## config.mk

```make
export PLATFORM = asap7
export DESIGN_NAME = odbiornik_uart
export DESIGN_NICKNAME = d
export VERILOG_FILES = /design/src/rtl/odbiornik_uart.sv
export SDC_FILE = /design/constraint.sdc
export NUM_CORES = 1
export LEC_CHECK = 0
export BUFFER_PORTS_ARGS = -buffer_cell BUFx2_ASAP7_75t_R
export CAP_MARGIN = 15
export CORE_MARGIN = 1
export CORE_UTILIZATION = 64
export CORNER = BC
export DETAILED_ROUTE_END_ITERATION = 8
export GPL_ROUTABILITY_DRIVEN = 0
export PLACE_DENSITY = 0.95
export SLEW_MARGIN = 0
export SYNTH_ARGS = -nofsm -noshare
export SYNTH_HDL_FRONTEND = slang
export SYNTH_SLANG_ARGS = --single-unit
```

## constraint.sdc

```tcl
# times in ps, capacitances in fF
create_clock -name CLK -period 410 [get_ports CLK]
set_input_delay 0 -clock CLK [delete_from_list [all_inputs] [get_ports CLK]]
set_output_delay 0 -clock CLK [all_outputs]
set_load 1 [all_outputs]
```

## src/rtl/odbiornik_uart.sv

```systemverilog
// ============================================================================
//  odbiornik_uart : UART receiver, 8 data bits LSB first, optional parity, 1 stop
//  Rev 1.0
// ============================================================================
`default_nettype none

module odbiornik_uart #(
    parameter int BIT_CYCLES = 43,
    parameter int HALF       = 21
) (
    input  logic       CLK,
    input  logic       RST_N,
    input  logic       wejscie_odb,
    input  logic       czy_parz,
    input  logic       jaki_parz,
    output logic [7:0] odebrane,
    output logic       gotowe,
    output logic       blad_parz,
    output logic       blad_stopu,
    output logic       odbior
);

    localparam int CW = $clog2(BIT_CYCLES);
    localparam logic [CW-1:0] BIT_LAST  = CW'(BIT_CYCLES - 1);
    localparam logic [CW-1:0] HALF_LAST = CW'(HALF - 1);

    typedef enum logic [2:0] {
        IDLE      = 3'd0,
        START     = 3'd1,
        DATA      = 3'd2,
        PARITY    = 3'd3,
        STOP      = 3'd4,
        WAIT_IDLE = 3'd5
    } state_t;

    state_t        state;
    logic          rx_m;
    logic          rx_s;
    logic [CW-1:0] licznik;
    logic [2:0]    bit_idx;
    logic [7:0]    shreg;
    logic          par_en;
    logic          par_odd;
    logic          par_err;
    logic          bit_end;

    assign bit_end = (licznik == BIT_LAST);

    always_ff @(posedge CLK or negedge RST_N) begin
        if (!RST_N) begin
            rx_m <= 1'b1;
            rx_s <= 1'b1;
        end else begin
            rx_m <= wejscie_odb;
            rx_s <= rx_m;
        end
    end

    always_ff @(posedge CLK or negedge RST_N) begin
        if (!RST_N) begin
            state      <= IDLE;
            licznik    <= '0;
            bit_idx    <= '0;
            shreg      <= '0;
            par_en     <= 1'b0;
            par_odd    <= 1'b0;
            par_err    <= 1'b0;
            odebrane   <= '0;
            gotowe     <= 1'b0;
            blad_parz  <= 1'b0;
            blad_stopu <= 1'b0;
            odbior     <= 1'b0;
        end else begin
            gotowe <= 1'b0;
            case (state)
                IDLE: begin
                    licznik <= '0;
                    if (!rx_s) begin
                        // Frame format is frozen here for the whole frame.
                        state   <= START;
                        par_en  <= czy_parz;
                        par_odd <= jaki_parz;
                        par_err <= 1'b0;
                        odbior  <= 1'b1;
                    end
                end
                START: begin
                    if (licznik == HALF_LAST) begin
                        licznik <= '0;
                        bit_idx <= '0;
                        if (rx_s) begin
                            state  <= IDLE;
                            odbior <= 1'b0;
                        end else begin
                            state <= DATA;
                        end
                    end else begin
                        licznik <= licznik + CW'(1);
                    end
                end
                DATA: begin
                    if (bit_end) begin
                        licznik <= '0;
                        shreg   <= {rx_s, shreg[7:1]};
                        bit_idx <= bit_idx + 3'd1;
                        if (bit_idx == 3'd7) begin
                            state <= par_en ? PARITY : STOP;
                        end
                    end else begin
                        licznik <= licznik + CW'(1);
                    end
                end
                PARITY: begin
                    if (bit_end) begin
                        licznik <= '0;
                        par_err <= rx_s != ((^shreg) ^ par_odd);
                        state   <= STOP;
                    end else begin
                        licznik <= licznik + CW'(1);
                    end
                end
                STOP: begin
                    if (bit_end) begin
                        licznik    <= '0;
                        odebrane   <= shreg;
                        blad_parz  <= par_err;
                        blad_stopu <= ~rx_s;
                        gotowe     <= 1'b1;
                        if (rx_s) begin
                            state  <= IDLE;
                            odbior <= 1'b0;
                        end else begin
                            // Line held low: wait for idle so a break is not a new start.
                            state <= WAIT_IDLE;
                        end
                    end else begin
                        licznik <= licznik + CW'(1);
                    end
                end
                WAIT_IDLE: begin
                    licznik <= '0;
                    if (rx_s) begin
                        state  <= IDLE;
                        odbior <= 1'b0;
                    end
                end
                default: begin
                    state   <= IDLE;
                    licznik <= '0;
                    odbior  <= 1'b0;
                end
            endcase
        end
    end

endmodule

`default_nettype wire

```

# ---- Word level (Yosys, flattened, before mapping)
# Cells that the tools add are included.
dict set report op_classes {
  n_addsub 2
  n_eq_ne 16
  muxes 27
  bitwise 3
  reduce_logical 13
}
# operator count
set op_table {}
lappend op_table {{2-to-1 mux 3 bit} 11}
lappend op_table {{case mux 3 bit (6 select lines)} 1}
lappend op_table {{!= test 2 bit, second input constant} 7}
lappend op_table {{2-to-1 mux 6 bit} 2}
lappend op_table {{case mux 6 bit (2 select lines)} 1}
lappend op_table {{== test 3 bit, second input constant} 3}
lappend op_table {{2-to-1 mux 1 bit} 8}
lappend op_table {{parity 8 bit} 1}
lappend op_table {{AND reduction 7 bit} 1}
lappend op_table {{adder 6 x 1 -> 6 bit, second input constant} 1}
lappend op_table {{== test 3 x 2 -> 1 bit, second input constant} 2}
lappend op_table {{== test 6 x 5 -> 1 bit, second input constant} 1}
lappend op_table {{== test 6 bit, second input constant} 1}
lappend op_table {{case mux 3 bit (2 select lines)} 1}
lappend op_table {{AND reduction 2 bit} 3}
lappend op_table {{AND reduction 3 bit} 2}
lappend op_table {{case mux 1 bit (5 select lines)} 1}
lappend op_table {{AND reduction 4 bit} 1}
lappend op_table {{nonzero test 2 bit} 2}
lappend op_table {{adder 3 x 1 -> 3 bit, second input constant} 1}
lappend op_table {{== test 3 x 1 -> 1 bit, second input constant} 1}
lappend op_table {{zero test 3 bit} 1}
lappend op_table {{OR reduction 3 bit} 1}
lappend op_table {{2-to-1 mux 2 bit} 1}
lappend op_table {{5 further kinds} 6}
dict set report totals {
  register_bits 37
  input_bits 5
  out_inout_bits 12
  word_cells 75
}

# ---- Depth between registers and ports, before layout
# Gate-level depths: netlist of the first run.
dict set report depth {
  ltp_word 5
  ltp_mapped 7
  ltp_nobuf 7
}

# ---- Worst setup path after synthesis of the first run
# Ideal clock, no wire load.
dict set report synth_path {
  path_kind {flip-flop to flip-flop}
  start {register licznik[0]}
  end {register state[2]}
  setup_ps 14.7
  t_arrival_ps 176.4
  required_time_ps 395.3
  setup_slack_ps 218.9
  stages_incl_launch_ff 7
  n_path_buf 0
  synth_period_minus_slack_ps 191.1
  cell_sequence {DFFASRHQNx1 INVx2 OR4x1 OR3x2 AO221x2 NOR2x1 OA21x2}
}
dict set report synth_via {
  elab_chain_len 3
  elab_cells_between_ends 7
  classes_between {eq/ne: 6; reduce/logical: 1}
}
# element line_no
set synth_lines {}
lappend synth_lines {{start: declaration} 39} ;# logic [CW-1:0] licznik;
lappend synth_lines {{start signal: assignment} 98} ;# licznik <= licznik + CW'(1);
lappend synth_lines {{start signal: assignment} 110} ;# licznik <= licznik + CW'(1);
lappend synth_lines {{start signal: assignment} 119} ;# licznik <= licznik + CW'(1);
lappend synth_lines {{== test 6 bit or == test 6 x 5 -> 1 bit (tied branches)} {47, 88}}
lappend synth_lines {{!= test 2 bit (no source line)} -}
lappend synth_lines {{AND reduction 7 bit (no source line) (*)} -}
lappend synth_lines {{end signal: assignment} 107} ;# state <= par_en ? PARITY : STOP;
lappend synth_lines {{end: declaration} 36} ;# state_t state;
# Every way passes the cells marked *; elsewhere a longest branch is shown, timed or not.
# A chain may end at the register's enable or synchronous reset.

# ---- Worst setup path in the final report of the first run
dict set report layout_path {
  start {register state[1]}
  end {register bit_idx[2]}
}
dict set report layout_via {
  elab_chain_len 3
  elab_cells_between_ends 7
  classes_between {eq/ne: 4; mux: 1; reduce/logical: 2}
}
# element line_no
set layout_lines {}
lappend layout_lines {{== test 3 x 2 -> 1 bit or == test 3 x 1 -> 1 bit (tied branches)} 75} ;# case (state)
lappend layout_lines {{!= test 2 bit (no source line) or nonzero test 2 bit (tied branches)} -}
lappend layout_lines {{AND reduction 3 bit (no source line)} -}
lappend layout_lines {{end signal: assignment} 105} ;# bit_idx <= bit_idx + 3'd1;
lappend layout_lines {{end: declaration} 40} ;# logic [2:0] bit_idx;
# Several ways; a longest one is shown, not always the timed one.

==> out/qor.csv, run 1 <==
metric,value,unit
status,finished clean,
power.density,10800,nW/um^2
comb_power_share,41.8,%
most-common-layout-cells,"DFFASRHQNx1, TIEHIx1, BUFx2",
cts_tree,done,
period_share,58.1,%
yosys.area.top_type,DFFASRHQNx1,
drtPass1Iterations,4,
p_sw_share,39.1,%
wirelength_m2,157,um
cp.required,440,ps
grt_pass1_wl,795,um
synth.distinct_cells,31,
relSlewSlack,62.2,%
m3_length,235,um
netSwitchingPower,142,uW
clock-sinks,37,
path_clk_slew,27,ps
endpoint_kind,flip-flop,
grt_max_degree,36,
cts_buffers,5,
die_x,8.63,um
yosysTopAreaCellShare,49.8,%
hold_path_class,in2reg,
wl_m4,53,um
synth.yosys.seq_area_share,49.8,%
cp_top_family,simple AND/OR/NAND/NOR gates,
fin_skew,3.82,ps
drc_errors,0,
maxSlewViolCount,0,
drtIter0Drc,38,
tightestPinTransition,121,ps
num_vias,1946,
clockBufferDepth,2,
portBuffers,16,
cp_slowest_cell,DFFASRHQNx1,
fmax,4200,MHz
cp-start-kind,flip-flop,
cp_max_fo,15,
cap_violations,0,
die-height,8.63,um
fin_nets,262,
cpPeakStageDelay,68,ps
setup_violations,0,
htreeDepth,2,
insertion_delay,39,ps
ys_seq_elements,37,
std_cell_rows,24,
area_growth_syn_to_layout,19.2,%
final_layout_size_suffix_gt1_share,32.9,%
gr-total-overflow,0,
antenna_cells,0,
crit_buf_inv,1,
fin_cells,306,
grt_use_total,8.08,%
io_pins,17,
antenna_left,0,
yosysWarnings,1,
crit_type,reg2reg,
rsz0062_at_grt,false,
netlist_area,28.1,sq um
routed_via_density,6.36,
worstPathArrival,268,ps
grt_pass1_vias,1764,
hpwl,307,um
cp_cell_sequence,INVx1 -> AND3x1 -> NAND2x1 -> OAI21x1 -> OA21x2,
clockPowerShare,21.2,%
avgSynthCellArea,0.149,sq um
synth_area_leaders,"DFFASRHQNx1, OA21x2, AND3x1",
cts_root_buf,BUFx2,
highest_layer,M5,
drt-total-wl,462,um
syn-instance-count,189,
dieArea,74.5,sq um
place_inst,282,
pwr-share-seq,37.0,%
fin_setup_tns,0,ps
power.internal,221,uW
core_area,42.7,sq um
hold_viol,0,
initial_core_util,65.9,%
wire_per_inst,1.51,um
peakVddDrop,3.02,mV
p_leak,16.2,nW
finalCriticalPeriod,238,ps
## cells by family (layout without fill, tap and decap cells)
| kind of cell | Yosys count | after routing | share of synthesized area (%) |
|---|---|---|---|
| and+or+nand+nor | 57 | 57 | 18.2 |
| buffers and inverters | 33 | 66 | 6.37 |
| DFF | 37 | 37 | 49.8 |
| other | 1 | 37 | 0.155 |
| AOI/OAI and AO/OA | 50 | 50 | 19.1 |
| xor gates and xnor gates | 11 | 11 | 6.27 |
## power groups by stage
stage	Combinational [mW]	Sequential (mW)	Clock (mW)
after detailed placement	0.140	0.136	0
after global routing	0.159	0.135	0.0808
after CTS	0.149	0.133	0.0773
after floorplan	0.143	0.122	0
after global placement	0.139	0.136	0
final	0.152	0.134	0.0768
## through the flow
stage	util [%]	power [mW]	setup slack [ps]	hold WS (ps)	area, sq um
2_1_floorplan	-	0.265	219	-25.8	29.7
3_3_place_gp	74.2	0.275	180	1.07	31.7
3_5_place_dp	74.2	0.277	177	1.11	31.7
4_1_cts	78.6	0.359	175	4.52	33.5
5_1_grt	78.6	0.375	164	4.37	33.5
6_report	78.6	0.363	172	6.01	33.5
## worst reg2reg max path, stage delays in order, from the launching register on
cell	delay (ps)
DFFASRHQNx1	68
INVx1	27
AND3x1	51
NAND2x1	46
OAI21x1	19
OA21x2	18
## state kept, by name (all words and copies together) (netlist names), 3 cells and up
name and flops:
shreg 8, bit_idx 3, state 3, odebrane 8, licznik 6
## final timing paths
kind                                   from         end  slack, ps  depth (start not counted)
min in group asynchronous             RST_N        rx_m         11                          6
worst max register to register     state[1]  bit_idx[2]        172                          5
worst min register to register         rx_m        rx_s         32                          1
worst min-delay path            wejscie_odb        rx_m          6                          5
max in group asynchronous             RST_N  licznik[0]        344                          6
worst max-delay path               state[1]  bit_idx[2]        172                          5
## cells in the mapped netlist
| library cell | count |
|---|---|
| AO22x1 | 2 |
| AND4x1 | 2 |
| AO21x2 | 1 |
| AND3x1 | 21 |
| OR3x2 | 2 |
| OR4x1 | 2 |
| TIEHIx1 | 1 |
| AO32x1 | 1 |
| NOR2x1 | 3 |
| AO221x2 | 1 |
| OR3x1 | 3 |
| XNOR2x2 | 9 |
| OAI22x1 | 1 |
| AOI221x1 | 1 |
| OA211x2 | 1 |
| INVx3 | 1 |
| INVx2 | 1 |
| DFFASRHQNx1 | 37 |
| OR5x1 | 2 |
| BUFx3 | 2 |
| OA21x2 | 19 |
| BUFx6f | 1 |
| INVx1 | 24 |
| AOI21x1 | 9 |
| XOR2x2 | 2 |
| NAND2x1 | 14 |
| BUFx2 | 4 |
| OAI21x1 | 2 |
| AND2x2 | 5 |
| AO21x1 | 12 |
| OR2x2 | 3 |
## routing by layer
metal	vias to the layer above	global-route usage (%)
M1	731	-
M2	1044	18.1
M3	155	16.1
M4	16	2.29
M5	0	3.08
M6	0	0
M7	-	0
## cell type report
type                    instances  area (sq um)
multi-input cells             118          12.3
inverters                      26          1.18
well taps                      48          1.40
clock buffers                   6         0.539
repair buffers                 32          2.33
flip-flops and latches         37          14.0
tie cells                      37          1.62
fillers                       172          9.16
clock inverters                 2         0.160
## what timing repair did
item / CTS / global route
hold endpoints to repair: 40 / 0
hold buffers: 16 / 0
setup endpoints to repair: 0 / 0
setup buffers: 0 / 0
gates resized for setup: 0 / 0
Note: power is estimated with default switching activity, not from simulation.
==> run 2, diff against run 1 <==
--- a/config.mk
+++ b/config.mk
@@ -5,14 +5,15 @@
 export SDC_FILE = /design/constraint.sdc
 export NUM_CORES = 1
 export LEC_CHECK = 0
+export ABC_AREA = 1
 export BUFFER_PORTS_ARGS = -buffer_cell BUFx2_ASAP7_75t_R
 export CAP_MARGIN = 15
 export CORE_MARGIN = 1
-export CORE_UTILIZATION = 64
+export CORE_UTILIZATION = 60
 export CORNER = BC
 export DETAILED_ROUTE_END_ITERATION = 8
 export GPL_ROUTABILITY_DRIVEN = 0
-export PLACE_DENSITY = 0.95
+export PLACE_DENSITY = 0.9
 export SLEW_MARGIN = 0
 export SYNTH_ARGS = -nofsm -noshare
 export SYNTH_HDL_FRONTEND = slang
==> constraint.sdc (replaced) <==
# times in ps, capacitances in fF
create_clock -name CLK -period 220 [get_ports CLK]
set_input_delay 0 -clock CLK [delete_from_list [all_inputs] [get_ports CLK]]
set_output_delay 0 -clock CLK [all_outputs]
set_load 1 [all_outputs]
==> run 2 against run 1 <==
  * First-iteration DRC count rose by 76%
  * Synthesized area rose by 7.3%
  * Global-route usage fell by 0.64 points
  * Power rose by 94%
  * Worst setup slack got worse by 150 ps
  * Clock power rose by 78%
  * Core utilization fell by 3.0 points
  * Combinational power rose by 120%
  * Largest cell class unchanged
==> out/qor.csv, run 2 <==
metric,value,unit,change
path_clk_slew,25,ps,-2 ps
reg2reg_depth,7,,+2
cts_hold_buf,16,,unchanged
reg_top3,"odebrane x8, shreg x8, licznik x6",,
avgSynthCellArea,0.144,sq um,-3.4%
r2r_start,state[1],,
place_ws,25.5,ps,-152 ps
cp_max_fo,6,,-9
htreeDepth,2,,unchanged
cts_resized,0,,unchanged
synth_ff_type,DFFASRHQNx1,,
grt_max_degree,36,,unchanged
peakVddDrop,5.70,mV,+88%
clock-sinks,37,,unchanged
grt_pass1_vias,1805,,+2.3%
rsz0062_at_grt,false,,
tightestPinTransition,114,ps,-7.10 ps
endpoint_kind,flip-flop,,
yosysTopAreaCellShare,46.5,%,-3.4 points
yosys.area.top_type,DFFASRHQNx1,,
dieArea,82.7,sq um,+11%
period_share,89.6,%,+31 points
netlist_area,30.2,sq um,+7.3%
syn-instance-count,210,,+11%
cts_setup_buffers,0,,unchanged
worstSetupStartpoint,state[1],,
relSlewSlack,64.5,%,+2.2 points
drtPass1Iterations,4,,unchanged
antenna_left,0,,unchanged
most-common-layout-cells,"DFFASRHQNx1, TIEHIx1, BUFx2",,
cts_root_buf,BUFx2,,
wl_m4,41,um,-23%
grt_use_total,7.44,%,-0.64 points
cp.required,248,ps,-192 ps
wire_per_inst,1.33,um,-12%
initial_core_util,63.7,%,-2.2 points
std_cell_rows,25,,+4.2%
grt_pass1_wl,757,um,-4.8%
fin_cells,331,,+8.2%
final_layout_size_suffix_gt1_share,27.4,%,-5.5 points
num_vias,1882,,-3.3%
die_x,9.09,um,+5.4%
reg2reg_slack,23,ps,-149 ps
portBuffers,16,,unchanged
power.density,19600,nW/um^2,+82%
gr-total-overflow,0,,unchanged
cp-start-kind,flip-flop,,
synth.yosys.seq_area_share,46.5,%,-3.4 points
synthTopCellsByCount,"DFFASRHQNx1, NOR2x1, INVx1, AO21x1, NAND2x1",,
io_pins,17,,unchanged
clockBufferDepth,2,,unchanged
hold_viol,0,,unchanged
routed_via_density,5.69,,-11%
die-height,9.09,um,+5.4%
cap_violations,0,,unchanged
drtIter0Drc,67,,+76%
setup.worst_path.end,state[0],,
p_total,703,uW,+94%
m3_length,219,um,-6.8%
insertion_delay,38,ps,about the same
async_flop_share,100,%,unchanged
status,finished clean,,
fin_setup_tns,0,ps,unchanged
fmax,5080,MHz,+21%
fin_skew,2.96,ps,-0.858 ps
finalCriticalPeriod,197,ps,-41.2 ps
p_leak,17.1,nW,+5.1%
reg2reg_to,state[0],,
hpwl,325,um,+5.8%
setup_violations,0,,unchanged
maxSlewViolCount,0,,unchanged
hold_path_class,in2reg,,
wirelength_m2,166,um,+5.7%
synth.distinct_cells,32,,+3.2%
place_inst,308,,+9.2%
post-route-util,75.5,%,-3.0 points
antenna_cells,0,,unchanged
drc_errors,0,,unchanged
ys_seq_elements,37,,unchanged
drt-total-wl,439,um,-5.0%
worstPathArrival,225,ps,-43 ps
fin_nets,286,,+9.2%
synth_area_leaders,"DFFASRHQNx1, NOR2x1, AO21x1",,
cts_buffers,5,,unchanged
core_area,47.4,sq um,+11%
area_growth_syn_to_layout,18.5,%,
cts_tree,done,,
crit_type,reg2reg,,
yosysWarnings,1,,unchanged
worst_slack,23.0,ps,-149 ps
synth_most_common_cell,DFFASRHQNx1,,
[run 2: worst min-delay path by stage]
stage,slack [ps],to,startpoint,cells past startpoint
after detailed placement,1,rx_m,wejscie_odb,1
after floorplan,-26,rx_m,RST_N,0
after global routing,4,rx_m,wejscie_odb,5
after global placement,1,rx_m,wejscie_odb,1
after CTS,4,rx_m,wejscie_odb,5
final,5,rx_m,wejscie_odb,5
[run 2: cell families after synthesis]
family | after synthesis | share of synthesized area (%)
flops | 37 | 46.5
buf+inv | 42 | 7.63
simple gates | 74 | 24.7
compound gates | 45 | 15.3
other cells | 1 | 0.145
xor+xnor | 11 | 5.84
[run 2: report_power, final]
part | internal, mW | switching (mW) | total [mW]
registers | 0.194 | 0.0333 | 0.228
logic | 0.134 | 0.204 | 0.338
clock network | 0.0541 | 0.0829 | 0.137
[run 2: critical path: stages, from the launching register on]
cell,delay [ps]
DFFASRHQNx1,69
NAND2x1,35
NOR3x1,16
NOR2x1,12
NAND3x1,16
INVx1,11
NAND2x1,13
OAI21x1,11
[run 2: metrics by stage]
stage               hold WS (ps)  cell area [sq um]
finish                      5.34               35.8
global route                4.04               35.8
CTS                         4.32               35.8
detailed placement          1.11               34.0
global placement            1.09               34.0
floorplan                  -25.8               31.8
[run 2: per-layer routing]
metal / GRT usage [%] / up-vias / part of all wire (%)
M1: - / 751 / -
M2: 16.0 / 1014 / 38
M3: 15.6 / 104 / 50
M4: 2.59 / 13 / 9.3
M5: 1.84 / 0 / 2.7
M6: 0 / 0 / 0
M7: 0 / - / 0
[run 2: final cells by class]
type,instances,area [sq um]
clock buffers,6,0.539
clock inverters,1,0.0875
fillers,250,11.6
inverters,36,1.66
multi-input cells,130,13.8
flip-flops and latches,37,14.0
well taps,50,1.46
tie cells,37,1.62
repair buffers,34,2.57
